--- config.mk ---
export PLATFORM = ihp-sg13g2
export DESIGN_NAME = inst_decode
export DESIGN_NICKNAME = d
export VERILOG_FILES = /design/src/rtl/inst_decode.sv
export SDC_FILE = /design/constraint.sdc
export NUM_CORES = 1
export LEC_CHECK = 0
export ABC_AREA = 1
export ABC_CLOCK_PERIOD_IN_PS = 3900
export BUFFER_PORTS_ARGS = -buffer_cell sg13g2_buf_2
export CAP_MARGIN = 30
export CORE_UTILIZATION = 25
export CTS_BUF_LIST = sg13g2_buf_2 sg13g2_buf_4 sg13g2_buf_8
export DETAILED_ROUTE_END_ITERATION = 12
export HOLD_SLACK_MARGIN = 0.12
export PLACE_DENSITY = 0.39
export SYNTH_ARGS = -nofsm -noshare
export SYNTH_HDL_FRONTEND = slang
export SYNTH_SLANG_ARGS = --single-unit
--- constraint.sdc ---
create_clock -name clk -period 3.9 [get_ports clk]
set_clock_uncertainty 0.15 [all_clocks]
set_input_delay 0 -clock clk [delete_from_list [all_inputs] [get_ports clk]]
set_output_delay 0 -clock clk [all_outputs]
set_load 0.03 [all_outputs]
--- src/rtl/inst_decode.sv ---
// RV64 base-ISA instruction decoder behind a 2-entry (head + skid) buffer; optional M extension via DECODE_M_EXT_EN.
// Latency: 1 cycle from an accepted instruction to its decoded fields on the outputs; 1 instruction/cycle sustained.
// Backpressure: registered in_ready drops only when both entries are occupied; outputs hold while out_ready=0.
module inst_decode #(
    parameter int XLEN = 64
) (
    input  logic            clk,
    input  logic            rst_n,
    input  logic            flush,
    input  logic            in_valid,
    output logic            in_ready,
    input  logic [31:0]     in_inst,
    input  logic [XLEN-1:0] in_pc,
    output logic            out_valid,
    input  logic            out_ready,
    output logic [6:0]      out_opcode,
    output logic [2:0]      out_funct3,
    output logic [6:0]      out_funct7,
    output logic [4:0]      out_rd,
    output logic [4:0]      out_rs1,
    output logic [4:0]      out_rs2,
    output logic [19:0]     out_imm,
    output logic            out_width_32,
    output logic            out_illegal,
    output logic [XLEN-1:0] out_pc
);

    localparam logic [6:0] OP_LOAD   = 7'b0000011;
    localparam logic [6:0] OP_IMM    = 7'b0010011;
    localparam logic [6:0] OP_IMM32  = 7'b0011011;
    localparam logic [6:0] OP_AUIPC  = 7'b0010111;
    localparam logic [6:0] OP_STORE  = 7'b0100011;
    localparam logic [6:0] OP_REG    = 7'b0110011;
    localparam logic [6:0] OP_LUI    = 7'b0110111;
    localparam logic [6:0] OP_REG32  = 7'b0111011;
    localparam logic [6:0] OP_BRANCH = 7'b1100011;
    localparam logic [6:0] OP_JALR   = 7'b1100111;
    localparam logic [6:0] OP_JAL    = 7'b1101111;

    // Decoded record; decoding happens before the buffer so entries hold final fields.
    typedef struct packed {
        logic [6:0]      opcode;
        logic [2:0]      funct3;
        logic [6:0]      funct7;
        logic [4:0]      rd;
        logic [4:0]      rs1;
        logic [4:0]      rs2;
        logic [19:0]     imm;
        logic            width_32;
        logic            illegal;
        logic [XLEN-1:0] pc;
    } dec_t;

    typedef enum logic [1:0] {S_EMPTY, S_ONE, S_FULL} state_t;

    state_t r_state;
    state_t w_state_nxt;
    logic   r_in_ready;
    dec_t   r_head;
    dec_t   r_skid;
    dec_t   w_dec;
    logic   w_legal_op;
    logic   w_rtype_ill;
    logic   w_in_fire;
    logic   w_out_fire;
    logic   w_head_from_new;
    logic   w_head_from_skid;
    logic   w_skid_load;

    assign in_ready   = r_in_ready;
    assign out_valid  = (r_state != S_EMPTY);
    assign w_in_fire  = in_valid && r_in_ready;
    assign w_out_fire = out_valid && out_ready;

    // Decode the incoming instruction: raw fields, immediate by format, legality.
    always_comb begin
        w_dec        = '0;
        w_legal_op   = 1'b0;
        w_rtype_ill  = 1'b0;
        w_dec.opcode = in_inst[6:0];
        w_dec.rd     = in_inst[11:7];
        w_dec.funct3 = in_inst[14:12];
        w_dec.rs1    = in_inst[19:15];
        w_dec.rs2    = in_inst[24:20];
        w_dec.funct7 = in_inst[31:25];
        w_dec.pc     = in_pc;
        case (in_inst[6:0])
            OP_LOAD, OP_IMM, OP_IMM32, OP_JALR: begin
                w_legal_op = 1'b1;
                w_dec.imm  = {{8{in_inst[31]}}, in_inst[31:20]};
            end
            OP_STORE: begin
                w_legal_op = 1'b1;
                w_dec.imm  = {{8{in_inst[31]}}, in_inst[31:25], in_inst[11:7]};
            end
            OP_BRANCH: begin
                w_legal_op = 1'b1;
                w_dec.imm  = {{8{in_inst[31]}}, in_inst[31], in_inst[7], in_inst[30:25], in_inst[11:8]};
            end
            OP_JAL: begin
                w_legal_op = 1'b1;
                w_dec.imm  = {in_inst[31], in_inst[19:12], in_inst[20], in_inst[30:21]};
            end
            OP_LUI, OP_AUIPC: begin
                w_legal_op = 1'b1;
                w_dec.imm  = in_inst[31:12];
            end
            OP_REG, OP_REG32: w_legal_op = 1'b1;
            default: w_legal_op = 1'b0;
        endcase
        if (in_inst[6:0] == OP_REG || in_inst[6:0] == OP_REG32) begin
            case (in_inst[31:25])
                7'b0000000: w_rtype_ill = 1'b0;
                // SUB/SRA family exists only for funct3 000 and 101.
                7'b0100000: w_rtype_ill = (in_inst[14:12] != 3'b000) && (in_inst[14:12] != 3'b101);
`ifdef DECODE_M_EXT_EN
                // RV64M word ops have no MULH/MULHSU/MULHU forms.
                7'b0000001: w_rtype_ill = (in_inst[6:0] == OP_REG32) &&
                                          (in_inst[14:12] >= 3'b001) && (in_inst[14:12] <= 3'b011);
`else
                7'b0000001: w_rtype_ill = 1'b1;
`endif
                default:    w_rtype_ill = 1'b1;
            endcase
        end
        w_dec.width_32 = (in_inst[6:0] == OP_REG32) || (in_inst[6:0] == OP_IMM32);
        w_dec.illegal  = (in_inst[1:0] != 2'b11) || !w_legal_op || w_rtype_ill;
    end

    // Next-state and buffer steering; flush overrides everything including a same-cycle accept.
    always_comb begin
        w_state_nxt      = r_state;
        w_head_from_new  = 1'b0;
        w_head_from_skid = 1'b0;
        w_skid_load      = 1'b0;
        case (r_state)
            S_EMPTY: begin
                if (w_in_fire) begin
                    w_state_nxt     = S_ONE;
                    w_head_from_new = 1'b1;
                end
            end
            S_ONE: begin
                if (w_in_fire && w_out_fire) begin
                    w_head_from_new = 1'b1;
                end else if (w_in_fire) begin
                    w_state_nxt = S_FULL;
                    w_skid_load = 1'b1;
                end else if (w_out_fire) begin
                    w_state_nxt = S_EMPTY;
                end
            end
            S_FULL: begin
                if (w_out_fire) begin
                    w_state_nxt      = S_ONE;
                    w_head_from_skid = 1'b1;
                end
            end
            default: w_state_nxt = S_EMPTY;
        endcase
        if (flush) begin
            w_state_nxt      = S_EMPTY;
            w_head_from_new  = 1'b0;
            w_head_from_skid = 1'b0;
            w_skid_load      = 1'b0;
        end
    end

    // State register and registered in_ready (low while in reset and while FULL).
    always_ff @(posedge clk or negedge rst_n) begin
        if (!rst_n) begin
            r_state    <= S_EMPTY;
            r_in_ready <= 1'b0;
        end else begin
            r_state    <= w_state_nxt;
            r_in_ready <= (w_state_nxt != S_FULL);
        end
    end

    // Head and skid storage; zeroed in reset so output fields read zero.
    always_ff @(posedge clk or negedge rst_n) begin
        if (!rst_n) begin
            r_head <= '0;
            r_skid <= '0;
        end else begin
            if (w_head_from_new) begin
                r_head <= w_dec;
            end else if (w_head_from_skid) begin
                r_head <= r_skid;
            end
            if (w_skid_load) begin
                r_skid <= w_dec;
            end
        end
    end

    assign out_opcode   = r_head.opcode;
    assign out_funct3   = r_head.funct3;
    assign out_funct7   = r_head.funct7;
    assign out_rd       = r_head.rd;
    assign out_rs1      = r_head.rs1;
    assign out_rs2      = r_head.rs2;
    assign out_imm      = r_head.imm;
    assign out_width_32 = r_head.width_32;
    assign out_illegal  = r_head.illegal;
    assign out_pc       = r_head.pc;

endmodule

* Word-level counts from Yosys, hierarchy flattened
Cells that the tools add are included.
** Operators by class
- Add/sub/neg operators :: 0
- Multiply operators :: 0
- Divide/modulo/power cells :: 0
- $lt $le $gt $ge :: 0
- Equal/unequal tests :: 17
- Shift operators :: 0
- Multiplexer cells :: 23
- Bitwise operators :: 0
- Reduce and logical (&&, ||, !) cells :: 17
** Operator list (number)
- 118-bit two-way mux :: 2
- 20-bit one-hot mux with 5 select lines :: 1
- 7-bit by 6-bit equality test with 1-bit output, second input constant :: 5
- 7-bit by 5-bit equality test with 1-bit output, second input constant :: 3
- 7-bit equality test, second input constant :: 3
- 2-bit two-way mux :: 6
- 1-bit two-way mux :: 11
- 11-bit OR reduction :: 1
- 7-bit by 2-bit equality test with 1-bit output, second input constant :: 1
- 7-bit zero test :: 1
- 2-bit one-hot mux with 3 select lines :: 1
- 1-bit logical AND :: 4
- 1-bit logical OR :: 4
- 2-bit inequality test, second input constant :: 2
- 1-bit one-hot mux with 2 select lines :: 2
- 2-bit nonzero test :: 2
- 4-bit OR reduction :: 1
- 3-bit inequality test, second input constant :: 1
- 3-bit nonzero test :: 1
- 2-bit by 1-bit equality test with 1-bit output, second input constant :: 1
- 2-bit equality test, second input constant :: 1
- 2-bit zero test :: 1
- 2-bit OR reduction :: 1
- 1-bit zero test :: 1
** Word-level totals
- Flip-flop bits (word level) :: 239
- Latch bits :: 0
- Memory bits (writable) :: 0
- ROM bits :: 0
- Bits of input ports :: 101
- Output and inout port bits :: 120
- Word-level logic and storage cells :: 79
- Memories :: 0

* Depth between registers and ports, before layout
- Word-level depth :: 8
- Gate-level depth with buffers :: 13
- Depth with buffers taken out :: 12

* Worst setup path after synthesis
No wires, ideal clock.
- Path type :: register to register
- From :: register r_in_ready, in the netlist in_ready
- To :: register r_head (netlist bit out_imm[19])
- Library setup time :: 0.128 ns
- Arrival time :: 1.080 ns
- Data required time :: 3.622 ns
- Slack :: 2.542 ns
- Stages on the path, launching flop included :: 12
- Path buffers :: 5
- Clock period less this slack :: 1.358 ns
- Path through :: dfrbpq_1 > nand2_2 > nor3_2 > buf_4 > nand2_2 > buf_4 > inv_8 > nor2_2 > buf_8 > buf_8 > buf_4 > a22oi_1
** On the way
- Cells in the longest elaborated chain, start to end :: 6
- Elaborated cells between the ends (all ways) :: 8
- Those cells by class :: mux (5); reduce/logical (3)
** Ends and longest elaborated chain
- start, declared :: RTL line 58 : logic r_in_ready;
- start signal, assigned :: RTL line 176 : r_in_ready <= (w_state_nxt != S_FULL);
- 1-bit logical AND * :: RTL line 72 : assign w_in_fire = in_valid && r_in_ready;
- 1-bit logical AND :: RTL line 144 : if (w_in_fire && w_out_fire) begin
- 1-bit two-way mux :: RTL line 144
- 1-bit one-hot mux with 2 select lines * :: RTL line 136 : case (r_state)
- 1-bit two-way mux * :: RTL line 161 : if (flush) begin
- 118-bit two-way mux or 2-bit nonzero test (tied branches)
- end signal, assigned :: RTL line 187 : r_head <= w_dec;
- end signal, assigned :: RTL line 189 : r_head <= r_skid;
- end, declared :: RTL line 59 : dec_t r_head;
Mark *: on every way between the ends. The rest lies on a longest branch, timed or not.
A chain may end at the register's enable or synchronous reset.

* Final worst setup path
- From :: input flush
- To :: register r_skid[9] in the netlist's numbering
** On the way
- Cells in the longest elaborated chain, start to end :: 1
** Ends and longest elaborated chain
- start, declared :: RTL line 9 : input logic flush,
- 1-bit two-way mux :: RTL line 161
- end signal, assigned :: RTL line 192 : r_skid <= w_dec;
- end, declared :: RTL line 60 : dec_t r_skid;
No other way between the ends.

==> results by group <==
Hold path
  • Hold EP: r_skid[117]$_DFFE_PN0P_
  • HP Class: reg -> reg
  • Hold depth: 2
  • Worst hold start: r_skid[117]$_DFFE_PN0P_

STA
  • Setup TNS: 0 ns
  • Max Fclk: about 400 MHz
  • Slew HR: between 80% and 90%
  • RSZ-0062 raised after global routing: no
  • Worst-Margin Slew: 0.303 ns
  • Max-slew violations: 0
  • Crit share post-route: a little under two thirds
  • Setup-failing EPs final: 0
  • Minimum clock period: ~2.5 ns
  • Max-fanout violation count: 0
  • Hold Vio Cnt, Final: 0
  • Setup WS post-layout: ~1.4 ns

Logic synthesis
  • Synth area leaders: dfrbpq_1 (57%), o21ai_1 (14%), nand2_1 (6.6%)
  • Syn avg cell area: about 16 sq um
  • Register bit count reported by yosys: 239
  • Commonest cells post-synth: o21ai_1 (314), dfrbpq_1 (239), inv_1 (207), nand2_1 (186), a21oi_1 (113)
  • Dominant cell type by area after synthesis: dfrbpq_1
  • Library cells used by synthesis: 27
  • Share of the yosys chip area belonging to registers: a little under three fifths
  • Top cell type's share of synthesized area: approximately 57%
  • Top-count cell post-synth: o21ai_1
  • Yosys Warn Count: 1
  • Mapped Cells: 1299
  • Primary FF master, synth: dfrbpq_1
  • Synthesized cell area: around 20000 sq um
  • Synthesized Nets: between 1000 and 1500

Critical path
  • CP bufs+invs: 9
  • Worst path top cell family by delay: buffers and inverters
  • Worst R2R Start: r_state[1]$_DFF_PN0_
  • Most frequent CP cell: buf_1
  • Crit Path Category: in -> reg
  • R2R depth: 12
  • RR Endpoint: r_skid[9]$_DFFE_PN0P_
  • WP data arrival: 2.52 ns
  • Slowest-stage cell, CP: dlygate4sd3_1
  • Setup crit start kind: input pin
  • Critical Path RT: ~3.9 ns
  • R2R setup slack: around 1.6 ns
  • Critical path capture point type: register
  • Worst-path maximum fanout: 8
  • CP startpoint: flush
  • Crit-path cells: dlygate4sd3_1 > buf_2 > dlygate4sd3_1 > a21oi_1 > dlygate4sd3_1 > nand2_1 > buf_1 > buf_1 > buf_1 > buf_1 > buf_1 > nor2_1 > a21oi_1
  • Crit path largest cell delay: 0.41 ns

Layout
  • Nets@finish: between 1500 and 2000
  • FF/Latch Area: around 12000 sq um
  • Synth-to-layout area growth: 27.4%
  • Fill count: approximately 5400
  • N_diodes: 0
  • End-of-flow core utilization: 32.1%
  • Area of the multi-input gates: 6580 sq um
  • Share of cells above drive strength 1: between 15 and 20%

Run
  • Max-cap violations: 0

Clocking
  • Clk sinks: approximately 240
  • Clk buf depth: 3
  • Post_cts resized: 0
  • Buffer count from post-CTS setup fixing: 0
  • # hold bufs at CTS: roughly 140
  • Htree depth: 3
  • Clock transition at the registers of the reported paths: around 0.030 ns
  • Clk root buf: buf_8
  • CTS tree: built
  • Num CTS Buffers: 40
  • Later-pin clock latency in the skew report: 0.30 ns

GRT
  • GRT overflow: 0
  • Busiest metal layer after global routing: Metal2
  • Antenna violations before repair: 0
  • Vias in the first global route: between 10000 and 15000
  • First-pass GRT wire length: between 70000 and 80000 um
  • GRT Metal3 Usage: a little under an eighth
  • Metal2 usage: roughly 15%
  • All-layer global routing usage: ~6.7%
  • Routing usage on Metal4: 0%
  • Pin count of the biggest net entering global routing: 9

Die
  • Die W: around 320 um
  • Tap Cells: 0
  • Row Count: 75
  • Ports: ~220
  • DIE HEIGHT: 320 um
  • Die ar.: 103000 sq um
  • Core Box Area: between 80000 and 90000 sq um
  • Initial Util: about a quarter

Power and ir drop
  • Leakage power: around 3.6 uW
  • Worst VDD drop: roughly 5.5 mV
  • Power Dens Cells: approximately 290 nW/um^2

Route
  • WL final: between 50000 and 60000 um
  • Number of DRC markers in iteration 0: 329
  • DR pass1 iterations: 5
  • DR vias: 10000
  • Residual DRC: 0
  • Wire per inst: 29.7 um
  • Antenna Nets Post-Route: 0
  • DR vias/cell: approximately 5.6

Place
  • Final GP Congestion: 0.515
  • Worst slack at placement: about 1.6 ns
  • IO Port Bufs: 220
  • Detailed placement HPWL: about 41000 um

Status
  • Status: finished, final reports clean
## sequential cells by signal, indices dropped and copies added (netlist names), 2 cells and up
register,count
r_skid,118
out_funct3,3
out_rs2,5
out_funct7,7
out_rs1,5
out_rd,5
out_pc,64
r_state,2
out_opcode,7
out_imm,20
## worst max path at each step
stage | end | slack (ns) | cells past startpoint
finish | r_skid[9]$_DFFE_PN0P_ | 1.41 | 13
global route | r_skid[9]$_DFFE_PN0P_ | 1.26 | 13
CTS | r_skid[8]$_DFFE_PN0P_ | 1.43 | 13
detailed placement | out_pc[51]$_DFFE_PN0P_ | 1.62 | 11
global placement | out_pc[53]$_DFFE_PN0P_ | 1.72 | 11
floorplan | out_imm[19]$_DFFE_PN0P_ | 2.54 | 11
## kinds of logic (layout without fill, tap and decap cells)
group                     count (synthesis)  count (layout)  share of synthesized area [%]
AOI/OAI and AO/OA                       439             439                           19.7
and+or+nand+nor                         321             321                           12.5
DFF                                     239             239                           57.5
buffers and inverters                   299             778                           10.2
xor gates and xnor gates                  1               1                         0.0713
## power by group
group | internal (uW) | switching, uW
sequential | 4380 | 262
clock | 783 | 668
combinational | 590 | 950
total | 5750 | 1880
## placed cells by master (no fill, tap or decap), types with 12 or more instances in the layout
cell           Yosys  layout
buf_8              4      41
dfrbpq_1         239     239
a21oi_1          113     113
dlygate4sd3_1      0     144
o21ai_1          314     314
buf_2             40     220
nor2_1            54      54
buf_1             20     149
nand3_1           27      27
nor3_1            12      12
inv_1            207     212
nand2_1          186     186
## layout make-up
cell class / instances / area share [%]
timing repair buffer: 513 / 20.9
inverter: 218 / 4.75
clock inverter: 6 / 0.147
multi-input combinational: 761 / 25.3
sequential: 239 / 45.1
clock buffer: 41 / 3.73
## worst reg2reg max path, stage delays in order, from the launching register on
cell	delay [ns]
dfrbpq_1	0.19
inv_1	0.06
nand2_1	0.08
a21oi_1	0.07
dlygate4sd3_1	0.41
nand2_1	0.14
buf_1	0.24
buf_1	0.20
buf_1	0.17
buf_1	0.18
buf_1	0.19
nor2_1	0.06
a21oi_1	0.06
## routing by layer
metal	up-vias	wire [um]
Metal1	5338	-
Metal2	4607	26900
Metal3	82	25600
Metal4	2	341
Metal5	-	14
## metrics by stage
stage,hold slack (ns),instance area (sq um),std cells,power (uW)
2_1_floorplan,-0.0530,20400,1299,5500
3_3_place_gp,0.0448,22600,1587,6140
3_5_place_dp,0.0460,22600,1587,6140
4_1_cts,0.120,25900,1776,7690
5_1_grt,0.121,25900,1778,7990
6_report,0.140,25900,1778,7630
Power figures use the tool's default switching activity.
